--- config.mk ---
export PLATFORM = ihp-sg13g2
export DESIGN_NAME = crypto_wb_stage_flat
export DESIGN_NICKNAME = d
export VERILOG_FILES = /design/src/rtl/crypto_wb_stage_if.sv /design/src/rtl/crypto_wb_stage.sv /design/src/flat_wrapper.sv
export SDC_FILE = /design/constraint.sdc
export NUM_CORES = 1
export LEC_CHECK = 0
export BUFFER_PORTS_ARGS = -buffer_cell sg13g2_buf_2
export CORE_UTILIZATION = 50
export CTS_CLUSTER_SIZE = 6
export DETAILED_ROUTE_END_ITERATION = 7
export GPL_ROUTABILITY_DRIVEN = 0
export GPL_TIMING_DRIVEN = 0
export PLACE_DENSITY = 0.9
export SYNTH_ARGS = -nofsm -noshare
export SYNTH_HDL_FRONTEND = slang
export SYNTH_SLANG_ARGS = --single-unit
--- constraint.sdc ---
create_clock -name clk_i -period 1.31 [get_ports clk_i]
set_input_delay 0.0655 -clock clk_i [delete_from_list [all_inputs] [get_ports clk_i]]
set_output_delay 0.0655 -clock clk_i [all_outputs]
set_load 0.05 [all_outputs]
--- src/rtl/crypto_wb_stage_if.sv ---
// Bundle of the EX hand-off, LSU load response, register-file write and profiling
// counter signals seen by the writeback stage. Names are taken from the stage's side.
interface crypto_wb_stage_if #(
  parameter int unsigned CntWidth = 32
);
  logic                en_wb_i;
  logic                ready_wb_o;
  logic                instr_is_load_i;
  logic [1:0]          instr_class_i;
  logic                rf_we_i;
  logic [4:0]          rf_waddr_i;
  logic [31:0]         rf_wdata_i;
  logic                lsu_resp_valid_i;
  logic [31:0]         lsu_rdata_i;
  logic                lsu_err_i;
  logic                rf_we_o;
  logic [4:0]          rf_waddr_o;
  logic [31:0]         rf_wdata_o;
  logic                instr_done_o;
  logic                load_err_o;
  logic                cnt_clr_i;
  logic [CntWidth-1:0] cnt_sha2_o;
  logic [CntWidth-1:0] cnt_aes_o;
  logic [CntWidth-1:0] cnt_kyber_o;

  modport slave (
    input  en_wb_i, instr_is_load_i, instr_class_i, rf_we_i, rf_waddr_i, rf_wdata_i,
           lsu_resp_valid_i, lsu_rdata_i, lsu_err_i, cnt_clr_i,
    output ready_wb_o, rf_we_o, rf_waddr_o, rf_wdata_o, instr_done_o, load_err_o,
           cnt_sha2_o, cnt_aes_o, cnt_kyber_o
  );

  modport master (
    output en_wb_i, instr_is_load_i, instr_class_i, rf_we_i, rf_waddr_i, rf_wdata_i,
           lsu_resp_valid_i, lsu_rdata_i, lsu_err_i, cnt_clr_i,
    input  ready_wb_o, rf_we_o, rf_waddr_o, rf_wdata_o, instr_done_o, load_err_o,
           cnt_sha2_o, cnt_aes_o, cnt_kyber_o
  );
endinterface

--- src/rtl/crypto_wb_stage.sv ---
// One-entry writeback stage: retires EX results or waits for the LSU load response,
// drives the register-file write port and keeps saturating per-crypto-class retire counts.
module crypto_wb_stage #(
  parameter int unsigned CntWidth = 32
) (
  input logic              clk_i,
  input logic              rst_i,
  crypto_wb_stage_if.slave bus
);
  typedef enum logic [1:0] {IDLE = 2'd0, WB = 2'd1, WAIT_LOAD = 2'd2} state_e;

  state_e              state_q, state_d;
  logic [1:0]          class_q;
  logic                we_q;
  logic [4:0]          waddr_q;
  logic [31:0]         wdata_q;
  logic [CntWidth-1:0] cnt_sha2_q, cnt_aes_q, cnt_kyber_q;

  logic resp, ready, accept, done, we_out;

  function automatic logic [CntWidth-1:0] sat_inc(input logic [CntWidth-1:0] v);
    return (&v) ? v : v + 1'b1;
  endfunction

  always_comb begin
    resp    = (state_q == WAIT_LOAD) && bus.lsu_resp_valid_i;
    ready   = (state_q != WAIT_LOAD) || bus.lsu_resp_valid_i;
    accept  = bus.en_wb_i && ready;
    done    = (state_q == WB) || resp;
    we_out  = we_q && (waddr_q != 5'd0) &&
              ((state_q == WB) || (resp && !bus.lsu_err_i));
    state_d = IDLE;
    if (accept) begin
      state_d = bus.instr_is_load_i ? WAIT_LOAD : WB;
    end else if ((state_q == WAIT_LOAD) && !bus.lsu_resp_valid_i) begin
      state_d = WAIT_LOAD;
    end
  end

  // Load data is passed straight through in the response cycle; address/data are zeroed when not writing
  assign bus.ready_wb_o   = ready;
  assign bus.rf_we_o      = we_out;
  assign bus.rf_waddr_o   = we_out ? waddr_q : 5'd0;
  assign bus.rf_wdata_o   = !we_out ? 32'd0 : ((state_q == WB) ? wdata_q : bus.lsu_rdata_i);
  assign bus.instr_done_o = done;
  assign bus.load_err_o   = resp && bus.lsu_err_i;
  assign bus.cnt_sha2_o   = cnt_sha2_q;
  assign bus.cnt_aes_o    = cnt_aes_q;
  assign bus.cnt_kyber_o  = cnt_kyber_q;

  always_ff @(posedge clk_i) begin
    if (rst_i) begin
      state_q <= IDLE;
      class_q <= 2'd0;
      we_q    <= 1'b0;
      waddr_q <= 5'd0;
      wdata_q <= 32'd0;
    end else begin
      state_q <= state_d;
      if (accept) begin
        class_q <= bus.instr_class_i;
        we_q    <= bus.rf_we_i;
        waddr_q <= bus.rf_waddr_i;
        wdata_q <= bus.rf_wdata_i;
      end
    end
  end

  always_ff @(posedge clk_i) begin
    if (rst_i || bus.cnt_clr_i) begin
      cnt_sha2_q  <= '0;
      cnt_aes_q   <= '0;
      cnt_kyber_q <= '0;
    end else if (done) begin
      case (class_q)
        2'd1:    cnt_sha2_q  <= sat_inc(cnt_sha2_q);
        2'd2:    cnt_aes_q   <= sat_inc(cnt_aes_q);
        2'd3:    cnt_kyber_q <= sat_inc(cnt_kyber_q);
        default: ;
      endcase
    end
  end

  a_state_onehot0: assert property (@(posedge clk_i)
    $onehot0({state_q == WB, state_q == WAIT_LOAD}));

  a_we_implies_done: assert property (@(posedge clk_i) disable iff (rst_i)
    bus.rf_we_o |-> bus.instr_done_o);

  // A response landing right after reset belongs to an abandoned load and is tolerated
  a_resp_only_in_wait: assert property (@(posedge clk_i) disable iff (rst_i)
    (bus.lsu_resp_valid_i && (state_q != WAIT_LOAD)) |-> $past(rst_i));

  a_ex_holds_when_stalled: assert property (@(posedge clk_i) disable iff (rst_i)
    (bus.en_wb_i && !bus.ready_wb_o) |=>
      (bus.en_wb_i && $stable({bus.instr_is_load_i, bus.instr_class_i, bus.rf_we_i,
                               bus.rf_waddr_i, bus.rf_wdata_i})));
endmodule

--- src/flat_wrapper.sv ---
// flat-port wrapper written by rule: the top's interface ports become plain ports
module crypto_wb_stage_flat 
#(
  parameter int unsigned CntWidth = 32
)
  (clk_i, rst_i, bus_en_wb_i, bus_instr_is_load_i, bus_instr_class_i, bus_rf_we_i, bus_rf_waddr_i, bus_rf_wdata_i, bus_lsu_resp_valid_i, bus_lsu_rdata_i, bus_lsu_err_i, bus_cnt_clr_i, bus_ready_wb_o, bus_rf_we_o, bus_rf_waddr_o, bus_rf_wdata_o, bus_instr_done_o, bus_load_err_o, bus_cnt_sha2_o, bus_cnt_aes_o, bus_cnt_kyber_o);
  crypto_wb_stage_if #(.CntWidth(CntWidth)) bus_i ();
  input logic clk_i;
  input logic rst_i;
  input wire logic [$bits(bus_i.en_wb_i)-1:0] bus_en_wb_i;
  input wire logic [$bits(bus_i.instr_is_load_i)-1:0] bus_instr_is_load_i;
  input wire logic [$bits(bus_i.instr_class_i)-1:0] bus_instr_class_i;
  input wire logic [$bits(bus_i.rf_we_i)-1:0] bus_rf_we_i;
  input wire logic [$bits(bus_i.rf_waddr_i)-1:0] bus_rf_waddr_i;
  input wire logic [$bits(bus_i.rf_wdata_i)-1:0] bus_rf_wdata_i;
  input wire logic [$bits(bus_i.lsu_resp_valid_i)-1:0] bus_lsu_resp_valid_i;
  input wire logic [$bits(bus_i.lsu_rdata_i)-1:0] bus_lsu_rdata_i;
  input wire logic [$bits(bus_i.lsu_err_i)-1:0] bus_lsu_err_i;
  input wire logic [$bits(bus_i.cnt_clr_i)-1:0] bus_cnt_clr_i;
  output wire logic [$bits(bus_i.ready_wb_o)-1:0] bus_ready_wb_o;
  output wire logic [$bits(bus_i.rf_we_o)-1:0] bus_rf_we_o;
  output wire logic [$bits(bus_i.rf_waddr_o)-1:0] bus_rf_waddr_o;
  output wire logic [$bits(bus_i.rf_wdata_o)-1:0] bus_rf_wdata_o;
  output wire logic [$bits(bus_i.instr_done_o)-1:0] bus_instr_done_o;
  output wire logic [$bits(bus_i.load_err_o)-1:0] bus_load_err_o;
  output wire logic [$bits(bus_i.cnt_sha2_o)-1:0] bus_cnt_sha2_o;
  output wire logic [$bits(bus_i.cnt_aes_o)-1:0] bus_cnt_aes_o;
  output wire logic [$bits(bus_i.cnt_kyber_o)-1:0] bus_cnt_kyber_o;
  assign bus_i.en_wb_i = bus_en_wb_i;
  assign bus_i.instr_is_load_i = bus_instr_is_load_i;
  assign bus_i.instr_class_i = bus_instr_class_i;
  assign bus_i.rf_we_i = bus_rf_we_i;
  assign bus_i.rf_waddr_i = bus_rf_waddr_i;
  assign bus_i.rf_wdata_i = bus_rf_wdata_i;
  assign bus_i.lsu_resp_valid_i = bus_lsu_resp_valid_i;
  assign bus_i.lsu_rdata_i = bus_lsu_rdata_i;
  assign bus_i.lsu_err_i = bus_lsu_err_i;
  assign bus_i.cnt_clr_i = bus_cnt_clr_i;
  assign bus_ready_wb_o = bus_i.ready_wb_o;
  assign bus_rf_we_o = bus_i.rf_we_o;
  assign bus_rf_waddr_o = bus_i.rf_waddr_o;
  assign bus_rf_wdata_o = bus_i.rf_wdata_o;
  assign bus_instr_done_o = bus_i.instr_done_o;
  assign bus_load_err_o = bus_i.load_err_o;
  assign bus_cnt_sha2_o = bus_i.cnt_sha2_o;
  assign bus_cnt_aes_o = bus_i.cnt_aes_o;
  assign bus_cnt_kyber_o = bus_i.cnt_kyber_o;
  crypto_wb_stage #(.CntWidth(CntWidth)) u_core (.clk_i(clk_i), .rst_i(rst_i), .bus(bus_i));
endmodule
## Word level (Yosys, flattened, before mapping)

Index checks and enable logic that the tools add are counted.

- Register bits after elaboration: 138
- Input bits: 79
- Output and inout bits: 137
- Logic and storage cells: 46

- Add/sub/neg operators: 3
- Equal/unequal tests: 6
- Muxes and demuxes: 6
- Bitwise operators: 3
- Reduce and logical (&&, ||, !) cells: 20

Operator list:

| cell | number |
|---|---|
| 32-bit by 1-bit adder with 32-bit output (second input constant) | 3 |
| 32-bit AND reduction | 3 |
| 32-bit two-way mux | 2 |
| 3-bit AND reduction | 3 |
| 1-bit logical AND | 7 |
| 2-bit == test (second input constant) | 3 |
| 2-bit two-way mux | 3 |
| 5-bit two-way mux | 1 |
| 5-bit nonzero test | 1 |
| 2-bit by 1-bit == test with 1-bit output (second input constant) | 2 |
| 1-bit logical OR | 4 |
| 1-bit NOT | 3 |
| 1-bit zero test | 2 |
| 2-bit inequality test (second input constant) | 1 |

## Longest topological paths before layout

Gate-level depths: netlist of the first run.

- Depth in word-level cells: 6
- Gate-level depth with buffers: 9

## Worst setup path after synthesis of the first run

No wires, ideal clock.

- Kind: reg-to-reg
- Start point: register u_core.cnt_sha2_q[8] (netlist: u_core.bus.cnt_sha2_o[8])
- End point: register u_core.cnt_sha2_q[27] (netlist: u_core.bus.cnt_sha2_o[27])
- Arrival time: 1.446 ns
- Data required time: 1.188 ns
- Slack: -0.258 ns
- Stages on the path, launching flop included: 9
- Period minus slack after synthesis: 1.568 ns
- Cell sequence: dfrbpq_1 -> buf_8 -> nand4_1 -> nor4_2 -> buf_2 -> nand4_1 -> buf_4 -> nor3_1 -> mux2_1

- Longest elaborated chain between the ends: 3
- Elaborated cells between the ends (all ways): 4
- Those cells by class: add/sub: 1; bitwise: 1; reduce/logical: 2

Ends and longest elaborated chain:

| item | RTL line | text |
|---|---|---|
| start: declaration | crypto_wb_stage.sv:17 | `logic [CntWidth-1:0] cnt_sha2_q, cnt_aes_q, cnt_kyber_q;` |
| start signal: assignment | crypto_wb_stage.sv:76 | `2'd1: cnt_sha2_q <= sat_inc(cnt_sha2_q);` |
| parallel branches: the longest is 3 deep, another holds 32-bit by 1-bit adder with 32-bit output | n/a |  |

Several ways; the timed one is not identified.
A chain may end at the register's enable or synchronous reset.

## Final worst setup path of the first run

- Start point: register u_core.state_q[0]
- End point: register u_core.cnt_aes_q[25] (netlist: u_core.bus.cnt_aes_o[25])

- Longest elaborated chain between the ends: 4
- Elaborated cells between the ends (all ways): 5
- Those cells by class: eq/ne: 2; reduce/logical: 3

Ends and longest elaborated chain:

| item | RTL line | text |
|---|---|---|
| start: declaration | crypto_wb_stage.sv:12 | `state_e state_q, state_d;` |
| start signal: assignment | crypto_wb_stage.sv:59 | `state_q <= state_d;` |
| 2-bit == test | crypto_wb_stage.sv:26 | `resp = (state_q == WAIT_LOAD) && bus.lsu_resp_valid_i;` |
| 1-bit logical AND | crypto_wb_stage.sv:26 |  |
| 1-bit logical OR * | crypto_wb_stage.sv:29 | `done = (state_q == WB) \|\| resp;` |
| 3-bit AND reduction (no source line) * | n/a |  |
| end signal: assignment | crypto_wb_stage.sv:77 | `2'd2: cnt_aes_q <= sat_inc(cnt_aes_q);` |
| end: declaration | crypto_wb_stage.sv:17 |  |

Every way passes the cells marked *; elsewhere a longest branch is shown, timed or not.

==> qor.yml, run 1 <==
yosys:
  postSynthCellCount: 952
  synth_area_leaders: "dfrbpq_1 (46%), nand2_1 (8.7%), a21oi_1 (7.9%)"
  yosysWarnings: 1
  synth.most_common_cell: "nand2_1"
  synth_area_sq_um: 14500
  synth.top_cell.area_share: 0.465
  synth_top_cells_by_count: "nand2_1 (175), dfrbpq_1 (138), a21oi_1 (127)"
  seq_area_frac_synth: 0.465
  synth_cell_types: 34
  synth_area_leader_cell: "dfrbpq_1"
  synthFlopType: "dfrbpq_1"
  synth-seq-cells: 138
  syn_avg_cell_area_sq_um: 15.3
floorplanning:
  start_util: 0.515
  die_height_microns: 206
  n_tap_cell: 0
  die-area_sq_um: 42300
  io_pins: 216
  core-area_sq_um: 28300
  die_w_microns: 206
  std_cell_rows: 44
flow_run:
  cap_violations: 0
placed_design:
  placedCellCount: 1355
  io_buffers: 214
  dpl_worst_slack_ns: -0.533
  dp_hpwl_mm: 28.4
timing:
  fin_setup_tns_ns: -29.53
  drv_fanout: 1
  finClkSkew_ns: 0.0117
  hold_viol_final: 0
  worstMarginPinSlew_ns: 0.284
  finalCritPeriodShare: 1.30
  finalCriticalPeriod_ns: 1.70
  clock.fmax_mhz: 588
  finalHoldWorstSlack_ns: 0.0541
  drv_slew: 0
  fin_ws_ns: -0.392
  setup_viol: 139
  relSlewSlack: 0.887
  rsz0062_at_grt: "yes"
clock_tree:
  cts.sinks: 138
  clock_latency_ns: 0.38
  cts_htree_levels: 5
  cts_root_buffer: "buf_8"
  clk_pin_slew_ns: 0.03
  cts_buffers: 49
  cts_tree: "built"
  clk_path_buf_depth: 3
cells_and_area:
  fin_nets: 1691
  drive_gt1_frac: 0.376
  layout.cells.non_filler: 1626
  antenna_cells: 0
  area_growth_syn_to_layout_pct: 66.5
  fin_util: 0.857
  fillers: 843
critical_path:
  end_kind: "register"
  arrival_ns: 1.94
  required_ns: 1.55
  critPathKind: "reg -> reg"
  crit_path_start_kind: "register"
  crit_fanout: 5
status:
  violations: "max-fanout violations, negative setup slack"
  status: "finished, violations left"
global_routing:
  first_global_vias: 9615
  antenna_found_initial: 0
  grt_max_degree: 17
  gr-total-overflow: 0
  grt_pass1_wl_mm: 76.1
  gr-usage-all-layers: 0.162
hold_path:
  hold_path.class: "in -> reg"
power:
  power.density_nw_per_um2: 494
  leakage_nw: 535
  irDropWorstVdd_mv: 12.2
detailed_routing:
  wirelength_mm: 56.5
  wl_per_cell_microns: 34.7
  ant_nets: 0
  drc: 0
  via_per_inst: 6.59
  drt-initial-drc-count: 1085
  via_count: 10700
  drtPass1Iterations: 5
power by group:
group | total [mW] | internal [mW] | switching, mW
clock network | 5.43 | 3.70 | 1.73
logic | 0.701 | 0.293 | 0.407
registers | 5.84 | 5.80 | 0.0409
final timing paths:
| path | depth (start not counted) | from | endpoint | slack, ns |
|---|---|---|---|---|
| worst min-delay path | 3 | rst_i | u_core.wdata_q[2] | 0.05 |
| worst min register to register | 2 | u_core.wdata_q[2] | u_core.wdata_q[2] | 0.31 |
| worst max-delay path | 13 | u_core.state_q[0] | u_core.bus.cnt_aes_o[25] | -0.39 |
| worst max register to register | 13 | u_core.state_q[0] | u_core.bus.cnt_aes_o[25] | -0.39 |
per-stage QoR:
step / area, sq um / total power [mW]
after floorplan: 16100 / 6.11
after global placement: 18000 / 6.25
after detailed placement: 18400 / 6.29
after CTS: 23100 / 11.7
after global routing: 24200 / 12.2
final: 24200 / 12.0
area by class of cell:
class | count | area (sq um) | area share
Buffer | 66 | 929 | 0.0384
Clock buffer | 55 | 1550 | 0.0639
Clock inverter | 10 | 54.4 | 0.00225
Inverter | 25 | 149 | 0.00614
Multi-Input combinational cell | 701 | 7490 | 0.309
Sequential cell | 138 | 6890 | 0.285
Tie cell | 138 | 1000 | 0.0414
Timing Repair Buffer | 493 | 6150 | 0.254
flip-flops by register name (all words and copies together), names as in the netlist:
signal / count
u_core.bus.cnt_aes_o: 32
u_core.bus.cnt_kyber_o: 32
u_core.bus.cnt_sha2_o: 32
u_core.wdata_q: 32
u_core.waddr_q: 5
u_core.class_q: 2
u_core.state_q: 2
u_core.we_q: 1
critical path, cell delays in order (launching register included):
cell and delay, ns:
dfrbpq_2 0.21, nand3b_1 0.16, buf_8 0.11, buf_4 0.08, buf_16 0.07, a21oi_2 0.10, buf_2 0.11, buf_2 0.08
buf_1 0.08, nand4_1 0.12, buf_2 0.13, buf_1 0.08, o21ai_1 0.12, a21oi_2 0.11
cell usage in the layout, fill, tap and decap left out, drive strengths merged, types with 12 or more instances in the layout:
master         n
nor3          33
nand4         32
and4          17
or3           39
o21ai         46
a21oi        129
nor4          12
dlygate4sd3   44
dfrbpq       138
nand2        176
buf          570
mux2          40
tiehi        138
and2          52
inv           35
nand3         30
nor2          59
layer usage:
layer   up-vias  GRT usage  wire (microns)
Metal1     4599          -               -
Metal3     1044      0.203           20100
Metal2     5055      0.434           27200
Metal4       22     0.0434            9150
Metal5        -          0              61
kinds of logic (layout without fill, tap and decap cells):
logic type | Yosys count | in the layout | synth area share
multiplexers | 40 | 40 | 0.0499
other | 1 | 138 | 0.000499
flip-flops | 138 | 138 | 0.465
AO/OA/AOI/OAI | 181 | 181 | 0.116
buffers and inverters | 112 | 649 | 0.0708
AND/OR/NAND/NOR | 480 | 480 | 0.298
repair_timing:
item                                    CTS  global route
pin swaps                                69            79
endpoints found under the setup margin  132           175
hold buffers                             44             0
endpoints found under the hold margin    42             0
setup buffers                           139            66
gates resized for setup                 228           138
No activity file was read; power rests on OpenSTA's default activity.
==> inputs of run 2 (changes only) <==
- ABC_AREA: default -> 1
- CORE_UTILIZATION: 50 -> 49
- PLACE_DENSITY: 0.9 -> 0.89
==> run 2 against run 1 <==
Against the previous run:
- the flow still finishes with violations (max-fanout violations, negative setup slack)
- synthesized cell count increased by 4.8%
- maximum frequency decreased by 44%
- power increased by 2.8%
- combinational power increased by 23%
- via count increased by 13%
==> qor.yml, run 2 <==
status:
  status: "finished, violations left"
  violations: "max-fanout violations, negative setup slack"
yosys:
  synth_area_leaders: "dfrbpq_1 (49%), nand2_1 (8.7%), a21oi_1 (8.0%)"
  synth_top_cells_by_count: "nand2_1 (167), dfrbpq_1 (138), inv_1 (128)"
  postSynthCellCount: 998  # +4.8%
  syn_avg_cell_area_sq_um: 13.9  # -8.8%
  synth_cell_types: 27  # -21%
  synthFlopType: "dfrbpq_1"
  synth.most_common_cell: "nand2_1"
  synth.top_cell.area_share: 0.486  # +0.0213
  synth_area_sq_um: 13900  # -4.4%
  synth-seq-cells: 138  # unchanged
  yosysWarnings: 1  # unchanged
  seq_area_frac_synth: 0.486  # +0.0213
  synth_area_leader_cell: "dfrbpq_1"
clock_tree:
  cts_buffers: 49  # unchanged
  cts_root_buffer: "buf_8"
  clock_latency_ns: 0.38  # about the same
  cts.sinks: 138  # unchanged
  cts_tree: "built"
  clk_pin_slew_ns: 0.03  # about the same
  cts_htree_levels: 5  # unchanged
  clk_path_buf_depth: 3  # unchanged
detailed_routing:
  wl_per_cell_microns: 37.8  # +8.7%
  wirelength_mm: 68.9  # +22%
  via_per_inst: 6.64  # +0.70%
  ant_nets: 0  # unchanged
  drc: 0  # unchanged
  via_count: 12100  # +13%
  drt-initial-drc-count: 1556  # +43%
  drtPass1Iterations: 5  # unchanged
placed_design:
  io_buffers: 215  # +0.47%
  placedCellCount: 1400  # +3.3%
  dp_hpwl_mm: 27.5  # -3.1%
cells_and_area:
  drive_gt1_frac: 0.371  # -0.00461
  antenna_cells: 0  # unchanged
  layout.cells.non_filler: 1824  # +12%
  area_growth_syn_to_layout_pct: 82.9
  final_cell_mix: "buf_1 (311), buf_2 (214), tiehi (138)"
  fillers: 651  # -23%
  fin_nets: 1891  # +12%
  fin_util: 0.910  # +0.0534
  layout_commonest_cell: "buf_1"
critical_path:
  cp_slowest_cell: "dfrbpq_2"
  end_kind: "register"
  crit_end: "u_core.bus.cnt_aes_o[3]"
  crit_start: "u_core.bus.cnt_aes_o[1]"
  cp_cell_sequence: "nand2_2 -> nor2b_2 -> nand2_2 -> nor2b_2 -> nand2_2 -> nor2b_2 -> nand2_2 -> nor3_2 -> nand4_1 -> buf_2 -> nor3_2 -> nand4_1 -> nor3_2 -> nand4_1 -> buf_1 -> nand3_1 -> buf_8 -> buf_1 -> buf_8 -> nor2_2 -> nor3_2"
  r2r_slack_ns: -1.74  # -1.35 ns
  arrival_ns: 3.26  # +1.32 ns
  critical-path-max-stage-delay_ns: 0.22  # about the same
  rr_startpoint: "u_core.bus.cnt_aes_o[1]"
  crit_path_start_kind: "register"
  worst_r2r_endpoint: "u_core.bus.cnt_aes_o[3]"
  critPathKind: "reg -> reg"
  crit_fanout: 2  # -3
  reg2reg_depth: 21  # +8
  required_ns: 1.53  # -0.02 ns
timing:
  hold_viol_final: 0  # unchanged
  drv_fanout: 1  # unchanged
  drv_slew: 0  # unchanged
  worstMarginPinSlew_ns: 0.380  # +0.0954 ns
  setup_viol: 134  # -3.6%
  clock.fmax_mhz: 328  # -44%
  finalCritPeriodShare: 2.33  # +1.03
  relSlewSlack: 0.849  # -0.0380
  finClkSkew_ns: 0.0171  # +0.00539 ns
  finalCriticalPeriod_ns: 3.05  # +1.35 ns
  rsz0062_at_grt: "yes"
  fin_ws_ns: -1.74  # -1.35 ns
power:
  irDropWorstVdd_mv: 26.2  # +110%
  power.density_nw_per_um2: 484  # -2.1%
  leakage_nw: 468  # -13%
global_routing:
  antenna_found_initial: 0  # unchanged
  first_global_vias: 10500  # +9.7%
  gr-usage-all-layers: 0.185  # +0.0231
  grt_pass1_wl_mm: 85.1  # +12%
  grt_max_degree: 17  # unchanged
  gr-total-overflow: 0  # unchanged
floorplanning:
  start_util: 0.498  # -0.0170
  die-area_sq_um: 41400  # -2.0%
  die_height_microns: 203  # -1.0%
  n_tap_cell: 0  # unchanged
  io_pins: 216  # unchanged
  std_cell_rows: 44  # unchanged
  core-area_sq_um: 27900  # -1.1%
  die_w_microns: 203  # -1.0%
hold_path:
  min_from: "bus_cnt_clr_i"
  hold_path.class: "in -> reg"
flow_run:
  cap_violations: 0  # unchanged
-- run 2: how the worst min path moves through the flow --
stage,slack (ns),to,cells past startpoint
2_1_floorplan,0.12,u_core.state_q[1],1
3_3_place_gp,0.20,u_core.state_q[0],2
3_5_place_dp,0.20,u_core.state_q[0],2
4_1_cts,0.01,u_core.bus.cnt_aes_o[28],5
5_1_grt,0.04,u_core.bus.cnt_aes_o[28],5
6_report,0.07,u_core.bus.cnt_aes_o[28],5
-- run 2: critical path: cells and delay by family, from the launching register on --
kind | cells | cell delay [ns]
simple gates | 16 | 2.11
flops | 1 | 0.22
buf+inv | 5 | 0.54
-- run 2: metrics by stage --
stage | setup WS (ns) | hold slack, ns | setup TNS (ns) | area [sq um] | power (mW)
floorplan | -0.919 | 0.118 | -72.28 | 15500 | 6.19
global placement | -1.11 | 0.201 | -94.25 | 17500 | 6.35
detailed placement | -1.66 | 0.201 | -132.51 | 17800 | 6.40
CTS | -1.03 | 0.0134 | -94.44 | 24100 | 11.8
global route | -1.74 | 0.0378 | -168.16 | 25400 | 12.5
finish | -1.74 | 0.0662 | -160.20 | 25400 | 12.3
-- run 2: cell families after synthesis --
kind of cell | Yosys count | share of synthesized area
flops | 138 | 0.486
buf+inv | 182 | 0.0819
other cells | 1 | 0.000522
compound gates | 182 | 0.119
xor+xnor | 31 | 0.0324
simple gates | 464 | 0.280
-- run 2: layout make-up --
class	instances	area [sq um]	share of cell area
plain buffers	49	691	0.0272
multi-input cells	677	7160	0.282
tie cells	138	1000	0.0394
flip-flops and latches	138	6780	0.267
clock buffers	53	1530	0.0603
repair buffers	630	7480	0.294
clock inverters	10	54.4	0.00214
inverters	129	733	0.0288
-- run 2: routing by layer --
metal | up-vias | wire [microns] | track usage
Metal4 | 61 | 14800 | 0.0651
Metal2 | 5650 | 30400 | 0.501
Metal5 | - | 204 | 0
Metal3 | 1575 | 23400 | 0.217
Metal1 | 4823 | - | -
-- run 2: what timing repair did --
| action | CTS | global route |
|---|---|---|
| hold endpoints to repair | 42 | 0 |
| setup buffers | 314 | 102 |
| resized for setup | 289 | 165 |
| setup endpoints to repair | 135 | 168 |
| hold buffers | 43 | 0 |
| pin swaps | 73 | 100 |
-- run 2: where the power goes --
part | internal [mW] | switching [mW] | total, mW
clock | 3.68 | 1.90 | 5.58
sequential | 5.82 | 0.0473 | 5.87
combinational | 0.356 | 0.502 | 0.859
==> inputs of run 3 (changes only) <==
--- a/config.mk
+++ b/config.mk
@@ -9,5 +9,5 @@
 export BUFFER_PORTS_ARGS = -buffer_cell sg13g2_buf_2
 export CORE_UTILIZATION = 49
-export CTS_CLUSTER_SIZE = 6
+export CTS_CLUSTER_SIZE = 8
 export DETAILED_ROUTE_END_ITERATION = 7
 export GPL_ROUTABILITY_DRIVEN = 0
==> constraint.sdc (replaced) <==
create_clock -name clk_i -period 1.31 [get_ports clk_i]
set_input_delay 0.0655 -clock clk_i [delete_from_list [all_inputs] [get_ports clk_i]]
set_output_delay 0.0655 -clock clk_i [all_outputs]
set_load 0.005 [all_outputs]
==> run 3 against run 2 <==
Against the previous run:
- hold slack got worse by 0.013 ns
- core utilization decreased by 2.7 points
- cell count rose by 0.82%
- the run still ends with max-fanout violations, negative setup slack unresolved
- highest routed layer unchanged
- maximum frequency up 4.3%
- register-to-register slack better by 0.13 ns
- global-route usage is 0.72 points lower
- die area unchanged
- first-iteration DRC count increased by 4.1%
- sequential share of layout area up 0.81 points
- clock power is 1% lower
- final area decreased by 3.0%
- setup slack better by 0.13 ns
==> qor.yml, run 3 (synthesized netlist as in run 2, its figures left out) <==
status:
  status: "finished, violations left"
  violations: "max-fanout violations, negative setup slack"
critical_path:
  reg2reg_depth: 31  # +48%
  arrival_ns: 3.17  # -0.09 ns
  crit_top_cell: "buf_1"
  rr_startpoint: "u_core.bus.cnt_aes_o[2]"
  end_kind: "register"
  r2r_slack_ns: -1.61  # +0.13 ns
  crit_buf_inv: 27  # +22
  required_ns: 1.56  # +0.03 ns
  crit_path_start_kind: "register"
  critPathKind: "reg -> reg"
  critical-path-max-stage-delay_ns: 0.20  # -0.02 ns
  crit_fanout: 2  # unchanged
  worst_r2r_endpoint: "u_core.bus.cnt_aes_o[3]"
  cp_slowest_cell: "dfrbpq_2"
  cpLargestDelayFamily: "buffers and inverters"
detailed_routing:
  wl_per_cell_microns: 35.5  # -6.1%
  ant_nets: 0  # unchanged
  drtPass1Iterations: 5  # unchanged
  via_per_inst: 6.51  # -2.0%
  wirelength_mm: 65.2  # -5.3%
  drt-initial-drc-count: 1620  # +4.1%
  drc: 0  # unchanged
  via_count: 12000  # -1.1%
placed_design:
  io_buffers: 215  # unchanged
  dp_hpwl_mm: 27.5  # -0.18%
  dpl_worst_slack_ns: -1.65  # +0.0137 ns
power:
  leakage_nw: 486  # +3.9%
  switching_power_mw: 2.32  # -4.9%
  pwr-share-comb: 0.063  # -0.007
  seq_power_share: 0.483  # +0.006
  power_mw: 12.1  # -1.3%
  intPower_mw: 9.82  # -0.42%
  switching_share: 0.191  # -0.00725
  irDropWorstVdd_mv: 14.0  # -47%
  pwr-share-clk: 0.453  # about the same
  power.density_nw_per_um2: 492  # +1.7%
timing:
  finalCritPeriodShare: 2.23  # -0.0959
  relSlewSlack: 0.858  # +0.00970
  drv_fanout: 1  # unchanged
  worstMarginPinSlew_ns: 0.355  # -0.0243 ns
  clock.fmax_mhz: 342  # +4.3%
  rsz0062_at_grt: "yes"
  finalCriticalPeriod_ns: 2.92  # -0.126 ns
  finClkSkew_ns: 0.0126  # -0.00445 ns
  finalHoldWorstSlack_ns: 0.0528  # -0.0135 ns
  setup_viol: 135  # +0.75%
  fin_setup_tns_ns: -135.54  # +24.65 ns
  hold_viol_final: 0  # unchanged
  drv_slew: 0  # unchanged
  fin_ws_ns: -1.61  # +0.126 ns
global_routing:
  grt_pass1_wl_mm: 82.6  # -3.0%
  antenna_found_initial: 0  # unchanged
  gr-total-overflow: 0  # unchanged
  grt_max_degree: 17  # unchanged
  first_global_vias: 10500  # -0.68%
  gr-usage-all-layers: 0.178  # -0.00717
clock_tree:
  cts_htree_levels: 5  # unchanged
  clock_latency_ns: 0.38  # about the same
  cts.sinks: 138  # unchanged
  cts_tree: "built"
  cts_buffers: 49  # unchanged
  clk_pin_slew_ns: 0.03  # about the same
  clk_path_buf_depth: 3  # unchanged
  cts_root_buffer: "buf_8"
hold_path:
  whs_endpoint: "u_core.bus.cnt_kyber_o[3]"
  whs_path_depth: 5  # unchanged
  hold_path.class: "in -> reg"
  min_from: "bus_cnt_clr_i"
floorplanning:
  n_tap_cell: 0  # unchanged
  io_pins: 216  # unchanged
  die_height_microns: 203  # unchanged
  core-area_sq_um: 27900  # unchanged
  std_cell_rows: 44  # unchanged
  die_w_microns: 203  # unchanged
  start_util: 0.498  # unchanged
  die-area_sq_um: 41400  # unchanged
cells_and_area:
  fin_nets: 1907  # +0.85%
  multi_input_area_sq_um: 7050  # -1.6%
  drive_gt1_frac: 0.362  # -0.00955
  final-seq-area_sq_um: 6780  # about the same
  layout_commonest_cell: "buf_1"
  final_cell_mix: "buf_1 (315), buf_2 (271), tiehi (138)"
  antenna_cells: 0  # unchanged
  fillers: 720  # +11%
  area_growth_syn_to_layout_pct: 77.4
flow_run:
  cap_violations: 0  # unchanged
[run 3: cell count changes in the layout (fill, tap and decap cells not counted), sizes merged]
cell,before,now
buf,689,704
[run 3: power groups by stage]
stage	clock network [mW]	registers (mW)	logic [mW]
finish	5.51	5.87	0.766
global route	5.64	5.87	0.807
CTS	5.25	5.86	0.618
detailed placement	0	5.90	0.448
global placement	0	5.90	0.405
floorplan	0	5.89	0.254
[run 3: final cells by class]
cell class	instances	share of cell area
clock buffer	52	0.0618
tie	138	0.0406
timing repair buffer	646	0.277
clock inverter	10	0.00221
buffer	49	0.0278
multi-input combinational	677	0.286
sequential	138	0.275
inverter	129	0.0301
[run 3: stage by stage]
step           std cells  utilization  cell area [sq um]
2_1_floorplan       1135            -              15300
3_3_place_gp        1350        0.618              17300
3_5_place_dp        1400        0.631              17600
4_1_cts             1778        0.841              23500
5_1_grt             1839        0.883              24700
6_report            1839        0.883              24700
[run 3: repair_timing]
action | 4_1_cts | 5_1_grt
gates cloned | 0 | 0
endpoints found under the hold margin | 42 | 0
resized for setup | 225 | 162
hold buffers | 43 | 0
pin swaps | 69 | 88
setup buffers | 319 | 126
setup endpoints to repair | 134 | 173
[run 3: how the worst max path moves through the flow]
stage	startpoint	to	slack [ns]	cells after the start
detailed placement	u_core.bus.cnt_kyber_o[1]	u_core.bus.cnt_kyber_o[5]	-1.65	18
finish	u_core.bus.cnt_aes_o[2]	u_core.bus.cnt_aes_o[3]	-1.61	31
global route	u_core.bus.cnt_aes_o[1]	u_core.bus.cnt_aes_o[16]	-1.67	30
global placement	u_core.bus.cnt_kyber_o[1]	u_core.bus.cnt_kyber_o[23]	-1.10	16
CTS	u_core.bus.cnt_kyber_o[0]	u_core.bus.cnt_kyber_o[18]	-1.06	19
floorplan	u_core.bus.cnt_sha2_o[2]	u_core.bus.cnt_sha2_o[26]	-0.80	15
[run 3: worst register-to-register path: cells and delay by family (launching register included)]
kind	cells	stage delay, ns
buffers and inverters	27	2.22
DFF	1	0.20
xor gates and xnor gates	1	0.12
and+or+nand+nor	3	0.27
[run 3: metal layers]
metal | global-route usage | wire, microns | vias up
Metal1 | - | - | 4864
Metal2 | 0.475 | 28600 | 5522
Metal3 | 0.220 | 22800 | 1504
Metal4 | 0.0547 | 13500 | 80
Metal5 | 0 | 341 | -
